## config.mk

```make
export PLATFORM = asap7
export DESIGN_NAME = project_seed_hit_flat
export DESIGN_NICKNAME = d
export VERILOG_FILES = /design/src/rtl/project_blastn_pkg.sv /design/src/rtl/project_seed_hit_if.sv /design/src/rtl/project_seed_cmp.sv /design/src/rtl/project_seed_hit.sv /design/src/flat_wrapper.sv
export SDC_FILE = /design/constraint.sdc
export NUM_CORES = 1
export LEC_CHECK = 0
export BUFFER_PORTS_ARGS = -buffer_cell BUFx2_ASAP7_75t_R
export CAP_MARGIN = 10
export CORE_MARGIN = 2
export CORE_UTILIZATION = 51
export CORNER = BC
export CTS_CLUSTER_SIZE = 30
export DETAILED_ROUTE_END_ITERATION = 10
export PLACE_DENSITY = 0.82
export SLEW_MARGIN = 40
export SYNTH_ARGS = -nofsm -noshare
export SYNTH_HDL_FRONTEND = slang
export SYNTH_SLANG_ARGS = --single-unit
```

## constraint.sdc

```tcl
# times in ps, capacitances in fF
create_clock -name clk -period 291 [get_ports clk]
set_input_delay 58.2 -clock clk [delete_from_list [all_inputs] [get_ports clk]]
set_output_delay 58.2 -clock clk [all_outputs]
set_load 3 [all_outputs]
```

## src/rtl/project_blastn_pkg.sv

```systemverilog
// Shared definitions for the seed-hit stage: message layouts, base encoding and FSM states.
package project_blastn_pkg;

  localparam int FIELD_W   = 32;
  localparam int BASE_W    = 2;
  localparam int POS_W     = 5;
  localparam int ISTREAM_W = 192;
  localparam int OSTREAM_W = 224;

  // Job message layout, query in the lowest field.
  localparam int I_QUERY_LSB  = 0;
  localparam int I_DB_LSB     = 32;
  localparam int I_QSTART_LSB = 64;
  localparam int I_DSTART_LSB = 96;
  localparam int I_LEN_LSB    = 128;
  localparam int I_SCORE_LSB  = 160;

  // Hit message layout: same fields with hit_pos inserted above the database word.
  localparam int O_QUERY_LSB  = 0;
  localparam int O_DB_LSB     = 32;
  localparam int O_HITPOS_LSB = 64;
  localparam int O_QSTART_LSB = 96;
  localparam int O_DSTART_LSB = 128;
  localparam int O_LEN_LSB    = 160;
  localparam int O_SCORE_LSB  = 192;

  typedef enum logic [1:0] {
    IDLE = 2'd0,
    SCAN = 2'd1,
    EMIT = 2'd2
  } state_e;

endpackage

```

## src/rtl/project_seed_hit_if.sv

```systemverilog
// Job input and hit output streams of the seed-hit stage.
// A transfer happens on the rising clk edge where val and rdy are both high; the
// sender holds val and msg stable until then, and rdy never depends on val.
interface project_seed_hit_if;
  import project_blastn_pkg::*;

  logic                 istream_val;
  logic                 istream_rdy;
  logic [ISTREAM_W-1:0] istream_msg;
  logic                 ostream_val;
  logic                 ostream_rdy;
  logic [OSTREAM_W-1:0] ostream_msg;

  modport master (
    output istream_val, istream_msg, ostream_rdy,
    input  istream_rdy, ostream_val, ostream_msg
  );

  modport slave (
    input  istream_val, istream_msg, ostream_rdy,
    output istream_rdy, ostream_val, ostream_msg
  );

endinterface

```

## src/rtl/project_seed_cmp.sv

```systemverilog
// Diagonal-0 k-mer compare: do seed_len bases starting at pos agree in query and database?
module project_seed_cmp
  import project_blastn_pkg::*;
#(
  parameter int query_len = 16,
  parameter int seed_len  = 4
) (
  input  logic [FIELD_W-1:0] query,
  input  logic [FIELD_W-1:0] database,
  input  logic [POS_W-1:0]   pos,
  output logic               match
);

  // Bases beyond the word length never take part in a comparison.
  localparam logic [FIELD_W-1:0] WORD_MASK =
    (query_len >= FIELD_W / BASE_W) ? '1 : FIELD_W'((64'd1 << (BASE_W * query_len)) - 64'd1);

  logic [FIELD_W-1:0] diff;

  always_comb begin
    diff  = ((query ^ database) & WORD_MASK) >> {pos, 1'b0};
    match = ~|diff[BASE_W*seed_len-1:0];
  end

endmodule

```

## src/rtl/project_seed_hit.sv

```systemverilog
// Seed-hit finder: scans one k-mer position per cycle along diagonal 0 and emits a
// message per non-overlapping exact seed match, carrying the job fields through.
module project_seed_hit
  import project_blastn_pkg::*;
#(
  parameter int query_len    = 16,
  parameter int database_len = 16,
  parameter int seed_len     = 4
) (
  input  logic               clk,
  input  logic               reset,
  project_seed_hit_if.slave  io,
  output logic               busy,
  output state_e             state_dbg
);

  localparam int WORD_LEN = (query_len < database_len) ? query_len : database_len;
  localparam int LAST_POS = WORD_LEN - seed_len;

  state_e             state;
  logic [POS_W-1:0]   pos;
  logic [POS_W-1:0]   hit_pos;
  logic               ostream_val_q;
  logic [FIELD_W-1:0] query_r;
  logic [FIELD_W-1:0] db_r;
  logic [FIELD_W-1:0] qstart_r;
  logic [FIELD_W-1:0] dstart_r;
  logic [FIELD_W-1:0] len_r;
  logic [FIELD_W-1:0] score_r;
  logic               match;
  logic [POS_W:0]     resume_pos;

  project_seed_cmp #(
    .query_len (WORD_LEN),
    .seed_len  (seed_len)
  ) u_cmp (
    .query    (query_r),
    .database (db_r),
    .pos      (pos),
    .match    (match)
  );

  // Scanning restarts just past the emitted seed so overlapping hits are skipped.
  assign resume_pos = {1'b0, hit_pos} + (POS_W+1)'(seed_len);

  always_ff @(posedge clk or negedge reset) begin
    if (!reset) begin
      state         <= IDLE;
      pos           <= '0;
      hit_pos       <= '0;
      ostream_val_q <= 1'b0;
      query_r       <= '0;
      db_r          <= '0;
      qstart_r      <= '0;
      dstart_r      <= '0;
      len_r         <= '0;
      score_r       <= '0;
    end else begin
      case (state)
        IDLE: begin
          if (io.istream_val) begin
            query_r  <= io.istream_msg[I_QUERY_LSB  +: FIELD_W];
            db_r     <= io.istream_msg[I_DB_LSB     +: FIELD_W];
            qstart_r <= io.istream_msg[I_QSTART_LSB +: FIELD_W];
            dstart_r <= io.istream_msg[I_DSTART_LSB +: FIELD_W];
            len_r    <= io.istream_msg[I_LEN_LSB    +: FIELD_W];
            score_r  <= io.istream_msg[I_SCORE_LSB  +: FIELD_W];
            pos      <= '0;
            state    <= SCAN;
          end
        end
        SCAN: begin
          if (match) begin
            hit_pos       <= pos;
            ostream_val_q <= 1'b1;
            state         <= EMIT;
          end else if (pos == POS_W'(LAST_POS)) begin
            state <= IDLE;
          end else begin
            pos <= pos + 1'b1;
          end
        end
        EMIT: begin
          if (io.ostream_rdy) begin
            ostream_val_q <= 1'b0;
            if (resume_pos > (POS_W+1)'(LAST_POS)) begin
              state <= IDLE;
            end else begin
              pos   <= resume_pos[POS_W-1:0];
              state <= SCAN;
            end
          end
        end
        default: begin
          ostream_val_q <= 1'b0;
          state         <= IDLE;
        end
      endcase
    end
  end

  assign io.istream_rdy = (state == IDLE);
  assign io.ostream_val = ostream_val_q;
  assign io.ostream_msg = {score_r, len_r, dstart_r, qstart_r,
                           {(FIELD_W-POS_W){1'b0}}, hit_pos, db_r, query_r};
  assign busy           = (state != IDLE);
  assign state_dbg      = state;

endmodule

```

## src/flat_wrapper.sv

```systemverilog
// flat-port wrapper written by rule: the top's interface ports become plain ports
module project_seed_hit_flat import project_blastn_pkg::*;
#(
  parameter int query_len    = 16,
  parameter int database_len = 16,
  parameter int seed_len     = 4
)
  (clk, reset, busy, state_dbg, io_istream_val, io_istream_msg, io_ostream_rdy, io_istream_rdy, io_ostream_val, io_ostream_msg);
  project_seed_hit_if io_i ();
  input  logic clk;
  input  logic reset;
  output logic busy;
  output state_e state_dbg;
  input wire logic [$bits(io_i.istream_val)-1:0] io_istream_val;
  input wire logic [$bits(io_i.istream_msg)-1:0] io_istream_msg;
  input wire logic [$bits(io_i.ostream_rdy)-1:0] io_ostream_rdy;
  output wire logic [$bits(io_i.istream_rdy)-1:0] io_istream_rdy;
  output wire logic [$bits(io_i.ostream_val)-1:0] io_ostream_val;
  output wire logic [$bits(io_i.ostream_msg)-1:0] io_ostream_msg;
  assign io_i.istream_val = io_istream_val;
  assign io_i.istream_msg = io_istream_msg;
  assign io_i.ostream_rdy = io_ostream_rdy;
  assign io_istream_rdy = io_i.istream_rdy;
  assign io_ostream_val = io_i.ostream_val;
  assign io_ostream_msg = io_i.ostream_msg;
  project_seed_hit #(.query_len(query_len), .database_len(database_len), .seed_len(seed_len)) u_core (.clk(clk), .reset(reset), .io(io_i), .busy(busy), .state_dbg(state_dbg));
endmodule
```

# Word-level counts from Yosys, hierarchy flattened
# Index checks and enable logic that the tools add are counted.
# Widths: inputs -> output; s select.
dict set report op_classes {
  add_sub_neg 2
  mux 15
  n_reduce_logical 9
  eq_ne 10
  n_shift 1
  bitwise_logic 3
  n_lt_le_gt_ge 1
}
# cell n
set op_table {}
lappend op_table {{$shr 32x6->8} 1}
lappend op_table {{$xor 32x32->32} 1}
lappend op_table {{$mux 5} 5}
lappend op_table {{$pmux 5 s3} 1}
lappend op_table {{$ne 2x2->1 const B} 6}
lappend op_table {{$mux 2} 4}
lappend op_table {{$reduce_or 8->1} 1}
lappend op_table {{$add 5x3->6 const B} 1}
lappend op_table {{$gt 6x4->1 const B} 1}
lappend op_table {{$pmux 2 s3} 1}
lappend op_table {{$reduce_and 3->1} 2}
lappend op_table {{$reduce_and 6->1} 1}
lappend op_table {{$add 5x1->5 const B} 1}
lappend op_table {{$eq 5x4->1 const B} 1}
lappend op_table {{$reduce_and 2->1} 2}
lappend op_table {{$mux 1} 3}
lappend op_table {{$ne 3x2->1 const B} 1}
lappend op_table {{$pmux 1 s3} 1}
lappend op_table {{$reduce_bool 3->1} 1}
lappend op_table {{$eq 2x1->1 const B} 1}
lappend op_table {{$eq 2x2->1 const B} 1}
lappend op_table {{$logic_not 2->1} 1}
lappend op_table {{$not 1->1} 2}
lappend op_table {{$reduce_bool 2->1} 1}
dict set report totals {
  out_inout_bits 229
  word_cells 51
  register_bits 205
  in_bits 196
}

# Depth between registers and ports, before layout
# Gate-level depths: netlist of the first run.
dict set report logic_depth {
  ltp_word 5
  depth_mapped 10
  ltp_nobuf 8
}

# Cells and area by module
# A second synthesis of the first run with hierarchy kept.
dict set report unflattened {
  cells_unflattened 1002
  area_unflattened_um2 142.928
}
# mod n_inst area_per_inst_um2 cells_each seq_area_each_um2
set modules_own_cells {}
lappend modules_own_cells {project_seed_hit 1 133.174 925 77.711}
lappend modules_own_cells {project_seed_cmp 1 9.754 77 0.000}

# Worst setup path after synthesis of the first run
# Ideal clock, no wire load.
dict set report synth_timing {
  path_kind {register to register}
  from {reg u_core.pos[0]}
  to {reg u_core.hit_pos[2]}
  arrival_ps 221.5
  setup_ps 14.7
  t_required_ps 276.3
  n_path_buf 1
  path_slack_ps 54.8
  period_less_slack_ps 236.2
  path_stages_with_launch 10
  cell_sequence {DFFASRHQNx1 > INVx5 > AND3x1 > OA211x2 > AND4x1 > NOR3x1 > AO221x2 > BUFx6f > NAND2x1 > OA21x2}
}
dict set report synth_between {
  elab_chain_cells 4
}
# item line_no
set synth_lines {}
lappend synth_lines {{from (decl)} project_seed_hit.sv:21} ;# logic [POS_W-1:0] pos;
lappend synth_lines {{from (signal assigned)} project_seed_hit.sv:80} ;# pos <= pos + 1'b1;
lappend synth_lines {{from (signal assigned)} project_seed_hit.sv:89} ;# pos <= resume_pos[POS_W-1:0];
lappend synth_lines {{$shr 32x6->8} project_seed_cmp.sv:21} ;# diff = ((query ^ database) & WORD_MASK) >> {pos, 1'b0};
lappend synth_lines {{$reduce_or 8->1} project_seed_cmp.sv:22} ;# match = ~|diff[BASE_W*seed_len-1:0];
lappend synth_lines {{$not 1->1 (no line)} -}
lappend synth_lines {{$reduce_and 2->1 (no line)} -}
lappend synth_lines {{to (signal assigned)} project_seed_hit.sv:74} ;# hit_pos <= pos;
lappend synth_lines {{to (decl)} project_seed_hit.sv:22} ;# logic [POS_W-1:0] hit_pos;
# Every way passes these cells.
# A chain may end at the register's enable or synchronous reset.

# Worst setup path in the final report of the first run
dict set report layout_timing {
  from {reg u_core.pos[0]}
  to {reg u_core.pos[2]}
}
dict set report layout_between {
  elab_chain_cells 4
  word_cells_on_any_way 10
  classes_between {add/sub: 1; eq/ne: 3; shift: 1; mux: 3; reduce/logical: 2}
}
# item line_no
set layout_lines {}
lappend layout_lines {{$shr 32x6->8 or $add 5x1->5 (tied branches)} {project_seed_cmp.sv:21, project_seed_hit.sv:80}}
lappend layout_lines {{$reduce_or 8->1 or $mux 5 (tied branches)} {project_seed_cmp.sv:22, project_seed_hit.sv:77}}
lappend layout_lines {{$ne 2x2->1 (no line) or $mux 5 (tied branches)} -}
lappend layout_lines {{$reduce_and 6->1 (no line) or $pmux 5 s3 (tied branches)} -}
# Parallel ways exist; a longest one is shown, timed or not. The select of a mux whose other input is x is not followed.

==> results by group, run 1 <==
Status
  • Status: finished clean

Floorplan
  • Std cell rows: 61
  • Top-level port count: 425
  • Die W: 20.7 um
  • Initial core utilization: 52.0%
  • Die H: 20.7 um
  • Die area: 428 um2
  • CORE AREA: 273 um2

Yosys
  • Synth warnings: 1
  • Cell count after synthesis: 1005
  • Most used DFF post-synth: DFFASRHQNx1
  • Mean cell area of the mapped netlist: 0.141 um2
  • #FFs+latches synth: 205
  • Post-synthesis sequential area ratio: 54.8%
  • Cell Area, Synth: 142 um2
  • FFs w/ async S/R, synth: 100%
  • Synth unique cells: 35
  • Dominant cells by area after synthesis: DFFASRHQNx1 55%, AO21x1 12%, NOR2x1 12%
  • Largest area contributor in the netlist: DFFASRHQNx1
  • Area share of the largest cell type after synthesis: 54.8%

Place
  • DP HPWL: 3.28 mm
  • Buffers on Ports: 397
  • Routability cong.: 0.586
  • Post-DP Area: 181 um2

Routing
  • Vias: 12000
  • DRC: 0
  • Starting DRT DRC Count: 385
  • Routed WL: 4.38 mm
  • Vias per Instance: 6.24
  • First drt pass iteration count: 4
  • WL/cell: 2.27 um
  • Post-route ant nets: 0

Power
  • Total power: 0.00666 W
  • Pwr dens: 33100 mW/mm2
  • Worst vdd rail ir drop: 19.1 mV
  • Static Leakage: 92.3 nW

Critical path
  • WP data arrival: 320 ps
  • Critical path peak fanout: 14
  • CP Capture Type: flip-flop
  • Reg-to-Reg Start: u_core.pos[0]
  • CP startpoint kind: flip-flop
  • CP required: 346 ps
  • Critical path startpoint: u_core.pos[0]
  • Classification of the worst setup path: flip-flop to flip-flop

CTS
  • Num CTS Buffers: 24
  • Post-CTS Setup Bufs: 0
  • Clock insertion delay at the later pin of the skew report: 70 ps
  • TritonCTS Sinks: 205
  • Clk root buf: BUFx4
  • Clock transition at the registers of the reported paths: 12 ps
  • H-tree levels: 1
  • CTS tree: built
  • Clock Tree Buf Depth: 3

Timing
  • Endpoints failing setup: 0
  • Max-slew violations: 0
  • Final Skew: 4.66 ps
  • Worst Tran Pin Value: 125 ps
  • Slew margin rel.: 60.8%
  • Fin Hold WS: 5.76 ps
  • RSZ-0062 raised after global routing: false
  • Period Utilization, post-route: 91.0%
  • Fmax: 3770 MHz
  • Setup TNS: 0 ps
  • Hold Vio Cnt, Final: 0
  • Post-route minimum period: 265 ps

Layout
  • Post-layout util: 73.7%
  • Nets: 1988
  • Most common cell after layout, fill and taps aside: BUFx2
  • Fill count: 1234
  • Synthesis-to-finish area growth: 41.8%
  • Most frequent cells in the layout: 598 x BUFx2, 209 x INVx1, 205 x DFFASRHQNx1, 205 x TIEHIx1, 198 x AO21x1
  • Final Cell Area: 201 um2
  • Ant diodes: 0
  • Share of layout cells above drive strength 1: 38.7%

Global routing
  • GRT Overall Usage: 11.9%
  • Vias in the first global route: 11400
  • Gr ovfl total: 0
  • Largest net degree at the start of global routing: 56
  • Global-route wire length before repair: 6.51 mm

Job
  • # Max-Cap Violations: 0

Min path
  • HP Class: input pin to flip-flop
  • Worst Hold Launch: io_ostream_rdy
-- state kept, by name, indices dropped and copies added (netlist names), 5 cells and up --
register         count
u_core.score_r      32
u_core.hit_pos       5
u_core.pos           5
u_core.db_r         32
u_core.len_r        32
u_core.query_r      32
u_core.qstart_r     32
u_core.dstart_r     32
-- worst max-delay path, cell delays in order (launching register included) --
cell	delay [ps]
DFFASRHQNx1	53
BUFx3	28
AND3x1	21
OA211x2	21
AND4x1	27
NOR3x1	12
AO221x2	43
NAND2x1	23
OA21x2	20
-- what timing repair did --
action,in CTS,in global routing
gates resized for setup,0,0
hold buffers,182,11
hold endpoints to repair,185,11
setup endpoints to repair,0,0
-- stage by stage --
step / std cells / setup WS, ps
finish: 1929 / 26.1
global route: 1929 / 20.5
CTS: 1918 / 28.4
detailed placement: 1695 / 29.4
global placement: 1695 / 33.7
floorplan: 1235 / 54.8
-- per-layer routing --
layer | routed length [um] | up-vias | global-route usage [%]
M3 | 2040 | 1218 | 23.9
M7 | 0 | - | 0
M4 | 779 | 300 | 7.26
M1 | - | 4374 | -
M2 | 1220 | 6140 | 22.3
M6 | 0 | 0 | 0
M5 | 345 | 0 | 5.13
-- logic make-up after synthesis --
group / Yosys count / synth area share, %
AO/OA/AOI/OAI: 232 / 15.2
XOR/XNOR: 33 / 3.86
buffers and inverters: 286 / 10.8
flip-flops: 205 / 54.8
other: 2 / 0.0616
AND/OR/NAND/NOR: 247 / 15.4
-- final cells by class --
cell class                 count  area [um2]  share of cell area, %
multi-input combinational    512        48.9                   24.3
tap                          122        3.56                   1.77
clock buffer                  40        5.92                   2.94
tie                          232        10.1                   5.04
clock inverter                 1      0.0729                 0.0362
inverter                     210        9.24                   4.59
sequential                   205        77.7                   38.6
timing repair buffer         607        45.7                   22.7
-- synthesized netlist by cell type, types with 2 or more instances --
| library cell | number |
|---|---|
| OA21x2 | 10 |
| BUFx12f | 2 |
| AO33x2 | 3 |
| AND2x2 | 6 |
| NAND2x1 | 15 |
| AO221x1 | 2 |
| OAI22x1 | 2 |
| BUFx2 | 70 |
| INVx1 | 209 |
| AO32x1 | 4 |
| AND4x1 | 3 |
| AOI21x1 | 2 |
| OA211x2 | 6 |
| AND3x1 | 19 |
| AO21x1 | 198 |
| OR4x1 | 2 |
| BUFx6f | 2 |
| XNOR2x2 | 19 |
| OR3x1 | 6 |
| DFFASRHQNx1 | 205 |
| BUFx3 | 2 |
| XNOR2x1 | 13 |
| NOR2x1 | 193 |
-- where the power goes --
part | internal [W] | leakage [nW] | switching (W) | total [W]
Combinational | 0.00166 | 63.7 | 0.00177 | 0.00344
Sequential | 0.00182 | 23.6 | 0.000523 | 0.00235
Clock | 0.000506 | 5.01 | 0.000372 | 0.000877
Total | 0.00399 | 92.3 | 0.00267 | 0.00666
-- path summary, 6_finish.rpt --
kind                                             to  slack, ps  cells past startpoint
worst max register to register        u_core.pos[2]         26                      8
worst min-delay path            u_core.state_dbg[1]          6                      3
worst min register to register    u_core.hit_pos[4]         43                      1
worst max-delay path                  u_core.pos[2]         26                      8
max in group asynchronous       u_core.dstart_r[27]        189                      3
min in group asynchronous         u_core.score_r[4]          8                      2
Note: power is estimated with default switching activity, not from simulation.
==> inputs of run 2 (changes only) <==
Settings changed: ABC_AREA set to 1, CORE_UTILIZATION 51 to 56, PLACE_DENSITY 0.82 to 0.88.
Clock period 291 ps to 340 ps, I/O delays scaled along.
==> results by group, run 2 <==
Status
  • Status: finished clean

Timing
  • Hold Vio Cnt, Final: 0
  • Fin Hold WS: 5.42 ps
  • Max-slew violations: 0
  • Worst Tran Pin Value: 207 ps
  • PnR worst setup slack: 44.7 ps
  • Fmax: 3390 MHz
  • Slew margin rel.: 35.4%
  • Post-route minimum period: 295 ps
  • Endpoints failing setup: 0
  • Setup TNS: 0 ps
  • Final Skew: 6.15 ps
  • RSZ-0062 raised after global routing: false
  • Period Utilization, post-route: 86.9%

Yosys
  • Cell count after synthesis: 1134
  • Synth warnings: 1
  • Largest area contributor in the netlist: DFFASRHQNx1
  • Post-synthesis sequential area ratio: 50.0%
  • #FFs+latches synth: 205
  • FFs w/ async S/R, synth: 100%
  • Mean cell area of the mapped netlist: 0.137 um2
  • Dominant cells by area after synthesis: DFFASRHQNx1 50%, AND3x1 11%, AO21x1 11%
  • Synth unique cells: 40
  • Synth top cells by count: 220 x INVx1, 205 x DFFASRHQNx1, 199 x AND3x1
  • Most used DFF post-synth: DFFASRHQNx1
  • Top-count cell post-synth: INVx1
  • Area share of the largest cell type after synthesis: 50.0%
  • Cell Area, Synth: 156 um2

Layout
  • Non-filler instance count after layout: 1845
  • Ant diodes: 0
  • Post-layout util: 72.8%
  • Synthesis-to-finish area growth: 27.8%
  • Register area: 77.7 um2
  • Most common cell after layout, fill and taps aside: BUFx2
  • Fill count: 1382
  • Share of layout cells above drive strength 1: 30.7%
  • Most frequent cells in the layout: 406 x BUFx2, 220 x INVx1, 205 x DFFASRHQNx1, 205 x TIEHIx1, 199 x AND3x1
  • Multi-input gate area: 59.3 um2
  • Nets: 1902

CTS
  • H-tree levels: 1
  • Clock insertion delay at the later pin of the skew report: 74 ps
  • Num CTS Buffers: 24
  • CTS tree: built
  • Clock transition at the registers of the reported paths: 12 ps
  • TritonCTS Sinks: 205
  • Clk root buf: BUFx4
  • Post-CTS Setup Bufs: 0
  • Hold buffers post-CTS: 0
  • Clock Tree Buf Depth: 3
  • Post-CTS Resized: 0

Global routing
  • GRT Overall Usage: 12.0%
  • Gr ovfl total: 0
  • Global-route wire length before repair: 6.57 mm
  • Largest net degree at the start of global routing: 132
  • Vias in the first global route: 11700

Place
  • Placed cell count: 1801
  • DP HPWL: 3.38 mm
  • Post-placement setup slack: 64.5 ps
  • Routability cong.: 0.599
  • Buffers on Ports: 397

Floorplan
  • Die area: 427 um2
  • Die H: 20.7 um
  • CORE AREA: 273 um2
  • Std cell rows: 61
  • Top-level port count: 425
  • Die W: 20.7 um
  • Initial core utilization: 57.0%

Critical path
  • CP required: 272 ps
  • CP startpoint kind: flip-flop
  • CP Capture Type: output port
  • WP data arrival: 227 ps
  • Critical path peak fanout: 99
  • Classification of the worst setup path: flip-flop to output port

Routing
  • Starting DRT DRC Count: 425
  • Routed WL: 4.42 mm
  • Vias per Instance: 6.80
  • DRC: 0
  • WL/cell: 2.39 um
  • Post-route ant nets: 0
  • Vias: 12600
  • First drt pass iteration count: 4

Power
  • Worst vdd rail ir drop: 22.3 mV
  • Pwr dens: 30100 mW/mm2
  • Static Leakage: 92.7 nW

Job
  • # Max-Cap Violations: 0

Min path
  • HP Class: input pin to asynchronous set/reset pin
==> run 2: cell types whose count changed after synthesis, sizes merged, moves of 15 or more <==
cell,before,now
AND3,19,199
AOI21,2,19
BUF,76,99
INV,210,226
NAND2,15,53
NOR2,193,39
OAI21,1,16
XOR2,1,18
==> run 2: final cells by class <==
cell class              instances  share of cell area [%]
well taps                     122                    1.79
flip-flops and latches        205                    39.1
inverters                     226                    5.12
repair buffers                415                    15.7
multi-input cells             602                    29.9
clock buffers                  43                    3.27
tie cells                     232                    5.11
==> run 2: power by group <==
group	switching, W	internal, W	total, W
combinational	0.00198	0.00143	0.00341
sequential	0.000250	0.00152	0.00177
clock	0.000326	0.000478	0.000804
==> run 2: kinds of logic (layout without fill, tap and decap cells) <==
group           Yosys count  after routing  synth area share, %
buf+inv                 325            684                 11.9
simple gates            313            313                 18.9
compound gates          250            250                 15.2
flops                   205            205                 50.0
xor+xnor                 39             39                 4.02
other cells               2            232               0.0563
==> run 2: metal layers <==
| metal | part of all wire, % | vias to the layer above | GRT usage, % | routed length (um) |
|---|---|---|---|---|
| M7 | 0 | - | 0 | 0 |
| M1 | - | 4485 | - | - |
| M6 | 0 | 0 | 0 | 0 |
| M2 | 26 | 6512 | 21.7 | 1150 |
| M4 | 16 | 366 | 6.65 | 698 |
| M5 | 12 | 0 | 7.84 | 523 |
| M3 | 46 | 1190 | 23.3 | 2040 |
==> run 2: worst max-delay path, cell delays in order, from the launching register on <==
cell,delay (ps)
DFFASRHQNx1,55
AND2x4,28
BUFx6f,27
BUFx2,33
==> run 2: worst paths after layout <==
check	from	slack, ps	cells past startpoint	end
min in group clk	io_istream_msg[73]	15	3	u_core.qstart_r[9]
min reg2reg	u_core.hit_pos[0]	39	1	u_core.hit_pos[0]
max reg2reg	u_core.pos[0]	59	14	u_core.pos[3]
max in group asynchronous	reset	208	2	u_core.qstart_r[11]
min	reset	5	1	u_core.score_r[26]
max	u_core.state_dbg[1]	45	3	io_istream_rdy
==> run 2: through the flow <==
step           area (um2)  total power [W]
6_report              199          0.00599
5_1_grt               199          0.00617
4_1_cts               198          0.00598
3_5_place_dp          192          0.00517
3_3_place_gp          192          0.00513
2_1_floorplan         166          0.00443
==> inputs of run 3 (changes only) <==
Settings changed: SYNTH_HIERARCHICAL set to 1, SYNTH_MINIMUM_KEEP_SIZE set to 0.
==> results by group, run 3 <==
Critical path
  • WP data arrival: 372 ps
  • Classification of the worst setup path: flip-flop to flip-flop
  • CP required: 397 ps
  • Critical-path cell list: INVx1 -> BUFx6f -> INVx11 -> NOR2x1 -> OAI21x1 -> AOI21x1 -> NAND2x1 -> NOR2x1 -> AOI21x1 -> OAI21x1 -> INVx1 -> AOI21x1 -> AOI21x1 -> INVx1 -> NOR2x1 -> NAND2x2 -> OAI21x1
  • CP startpoint kind: flip-flop
  • Critical path peak fanout: 19
  • Slowest cell on crit path: DFFASRHQNx1
  • Most common cell on crit path: AOI21x1
  • CP max stage delay: 52 ps
  • Critical path's top delay family: compound AO/OA/AOI/OAI gates
  • CP Capture Type: flip-flop
  • Count of buffer and inverter cells on the critical path: 5

Yosys
  • Post-synthesis sequential area ratio: 51.7%
  • Cell count after synthesis: 1094
  • Dominant cells by area after synthesis: DFFASRHQNx1 52%, AO21x1 12%, AND3x1 11%
  • Synth warnings: 34
  • #FFs+latches synth: 205
  • Area share of the largest cell type after synthesis: 51.7%
  • Cell Area, Synth: 150 um2
  • Synth unique cells: 33
  • Most used DFF post-synth: DFFASRHQNx1
  • Largest area contributor in the netlist: DFFASRHQNx1
  • Synth top cells by count: 215 x INVx1, 205 x DFFASRHQNx1, 202 x AO21x1
  • Mean cell area of the mapped netlist: 0.137 um2
  • Top-count cell post-synth: INVx1
  • FFs w/ async S/R, synth: 100%

Timing
  • RSZ-0062 raised after global routing: false
  • Post-route minimum period: 315 ps
  • Slew margin rel.: 46.9%
  • Hold Vio Cnt, Final: 0
  • Max-slew violations: 0
  • Period Utilization, post-route: 92.7%
  • Endpoints failing setup: 0
  • Setup TNS: 0 ps
  • Worst Tran Pin Value: 170 ps
  • Fmax: 3170 MHz
  • Final Skew: 5.47 ps

CTS
  • Clock transition at the registers of the reported paths: 12 ps
  • Hold buffers post-CTS: 0
  • Post-CTS Setup Bufs: 0
  • Post-CTS Resized: 0
  • Clock Tree Buf Depth: 3
  • Clk root buf: BUFx4
  • TritonCTS Sinks: 205
  • Num CTS Buffers: 24
  • H-tree levels: 1
  • Clock insertion delay at the later pin of the skew report: 72 ps
  • CTS tree: built

Job
  • # Max-Cap Violations: 0

Layout
  • Most common cell after layout, fill and taps aside: BUFx2
  • Register area: 77.7 um2
  • Synthesis-to-finish area growth: 28.7%
  • Nets: 1863
  • Ant diodes: 0
  • Most frequent cells in the layout: 404 x BUFx2, 215 x INVx1, 205 x DFFASRHQNx1, 205 x TIEHIx1, 202 x AO21x1
  • Multi-input gate area: 54.4 um2
  • Fill count: 1340
  • Share of layout cells above drive strength 1: 30.6%

Routing
  • WL/cell: 2.35 um
  • Post-route ant nets: 0
  • Vias: 12000
  • Routed WL: 4.23 mm
  • Vias per Instance: 6.67
  • Starting DRT DRC Count: 323
  • DRC: 0
  • First drt pass iteration count: 4

Power
  • Switching part of the total: 40.6%
  • Total power: 0.00530 W
  • Static Leakage: 89.7 nW
  • Pint: 0.00315 W
  • Comb pwr share: 54.4%
  • Clock share of power: 14.6%
  • Worst vdd rail ir drop: 12.8 mV
  • Sequential share of power: 31.1%
  • Switching power: 0.00215 W
  • Pwr dens: 27400 mW/mm2

Global routing
  • Gr ovfl total: 0
  • Global-route wire length before repair: 6.24 mm
  • Largest net degree at the start of global routing: 102
  • Vias in the first global route: 11300
  • GRT Overall Usage: 11.7%

Floorplan
  • Die W: 20.4 um
  • Initial core utilization: 56.9%
  • Die area: 416 um2
  • Top-level port count: 425
  • CORE AREA: 264 um2
  • Std cell rows: 60
  • Die H: 20.4 um

Place
  • DP HPWL: 3.31 mm
  • Routability cong.: 0.594
  • Buffers on Ports: 397

Status
  • Status: finished clean

Min path
  • HP Class: input pin to asynchronous set/reset pin
## run 3: kinds of logic after synthesis
| logic type | synth area share (%) |
|---|---|
| simple gates | 16.4 |
| other cells | 0.0582 |
| compound gates | 16.3 |
| flops | 51.7 |
| buf+inv | 12.1 |
| xor+xnor | 3.52 |
## run 3: through the flow
step                setup WS (ps)  instance area (um2)  utilization [%]  std cells  hold slack, ps
finish                       24.9                  194             73.3       1803            4.55
global route                 18.2                  194             73.3       1803            1.29
CTS                          34.4                  193             73.2       1802            11.9
detailed placement           37.7                  187             70.8       1760            47.5
global placement             48.7                  187             70.8       1760            47.4
floorplan                    60.1                  160                -       1324            51.1
## run 3: power by group through the flow
stage / sequential, W / clock, W / combinational [W]
6_report: 0.00165 / 0.000772 / 0.00288
4_1_cts: 0.00165 / 0.000773 / 0.00289
3_3_place_gp: 0.00166 / 0 / 0.00285
3_5_place_dp: 0.00166 / 0 / 0.00287
5_1_grt: 0.00166 / 0.000800 / 0.00300
2_1_floorplan: 0.00164 / 0 / 0.00216
## run 3: area by class of cell
type                    count  share of cell area, %
inverters                 225                   5.33
multi-input cells         566                   28.1
clock buffers              42                   3.24
well taps                 120                   1.81
flip-flops and latches    205                   40.1
tie cells                 232                   5.24
repair buffers            413                   16.1
## run 3: worst paths after layout
check                              startpoint                   to  slack [ps]  cells past startpoint
max reg2reg                     u_core/pos[0]        u_core/pos[4]          25                     17
min reg2reg                u_core/score_r[27]   u_core/score_r[27]          48                      2
min in group clk               io_ostream_rdy  u_core/state_dbg[1]          17                      3
max                             u_core/pos[0]        u_core/pos[4]          25                     17
min                                     reset  u_core/qstart_r[26]           5                      1
max in group asynchronous               reset  u_core/dstart_r[10]         214                      3
## run 3: per-layer routing
metal | vias up | share of wire, % | track usage (%) | wire length, um
M1 | 4354 | - | - | -
M3 | 1195 | 43 | 21.5 | 1820
M6 | 0 | 0.047 | 0 | 2
M2 | 6164 | 27 | 21.7 | 1130
M7 | - | 0 | 0 | 0
M4 | 312 | 19 | 8.69 | 808
M5 | 2 | 11 | 6.95 | 464
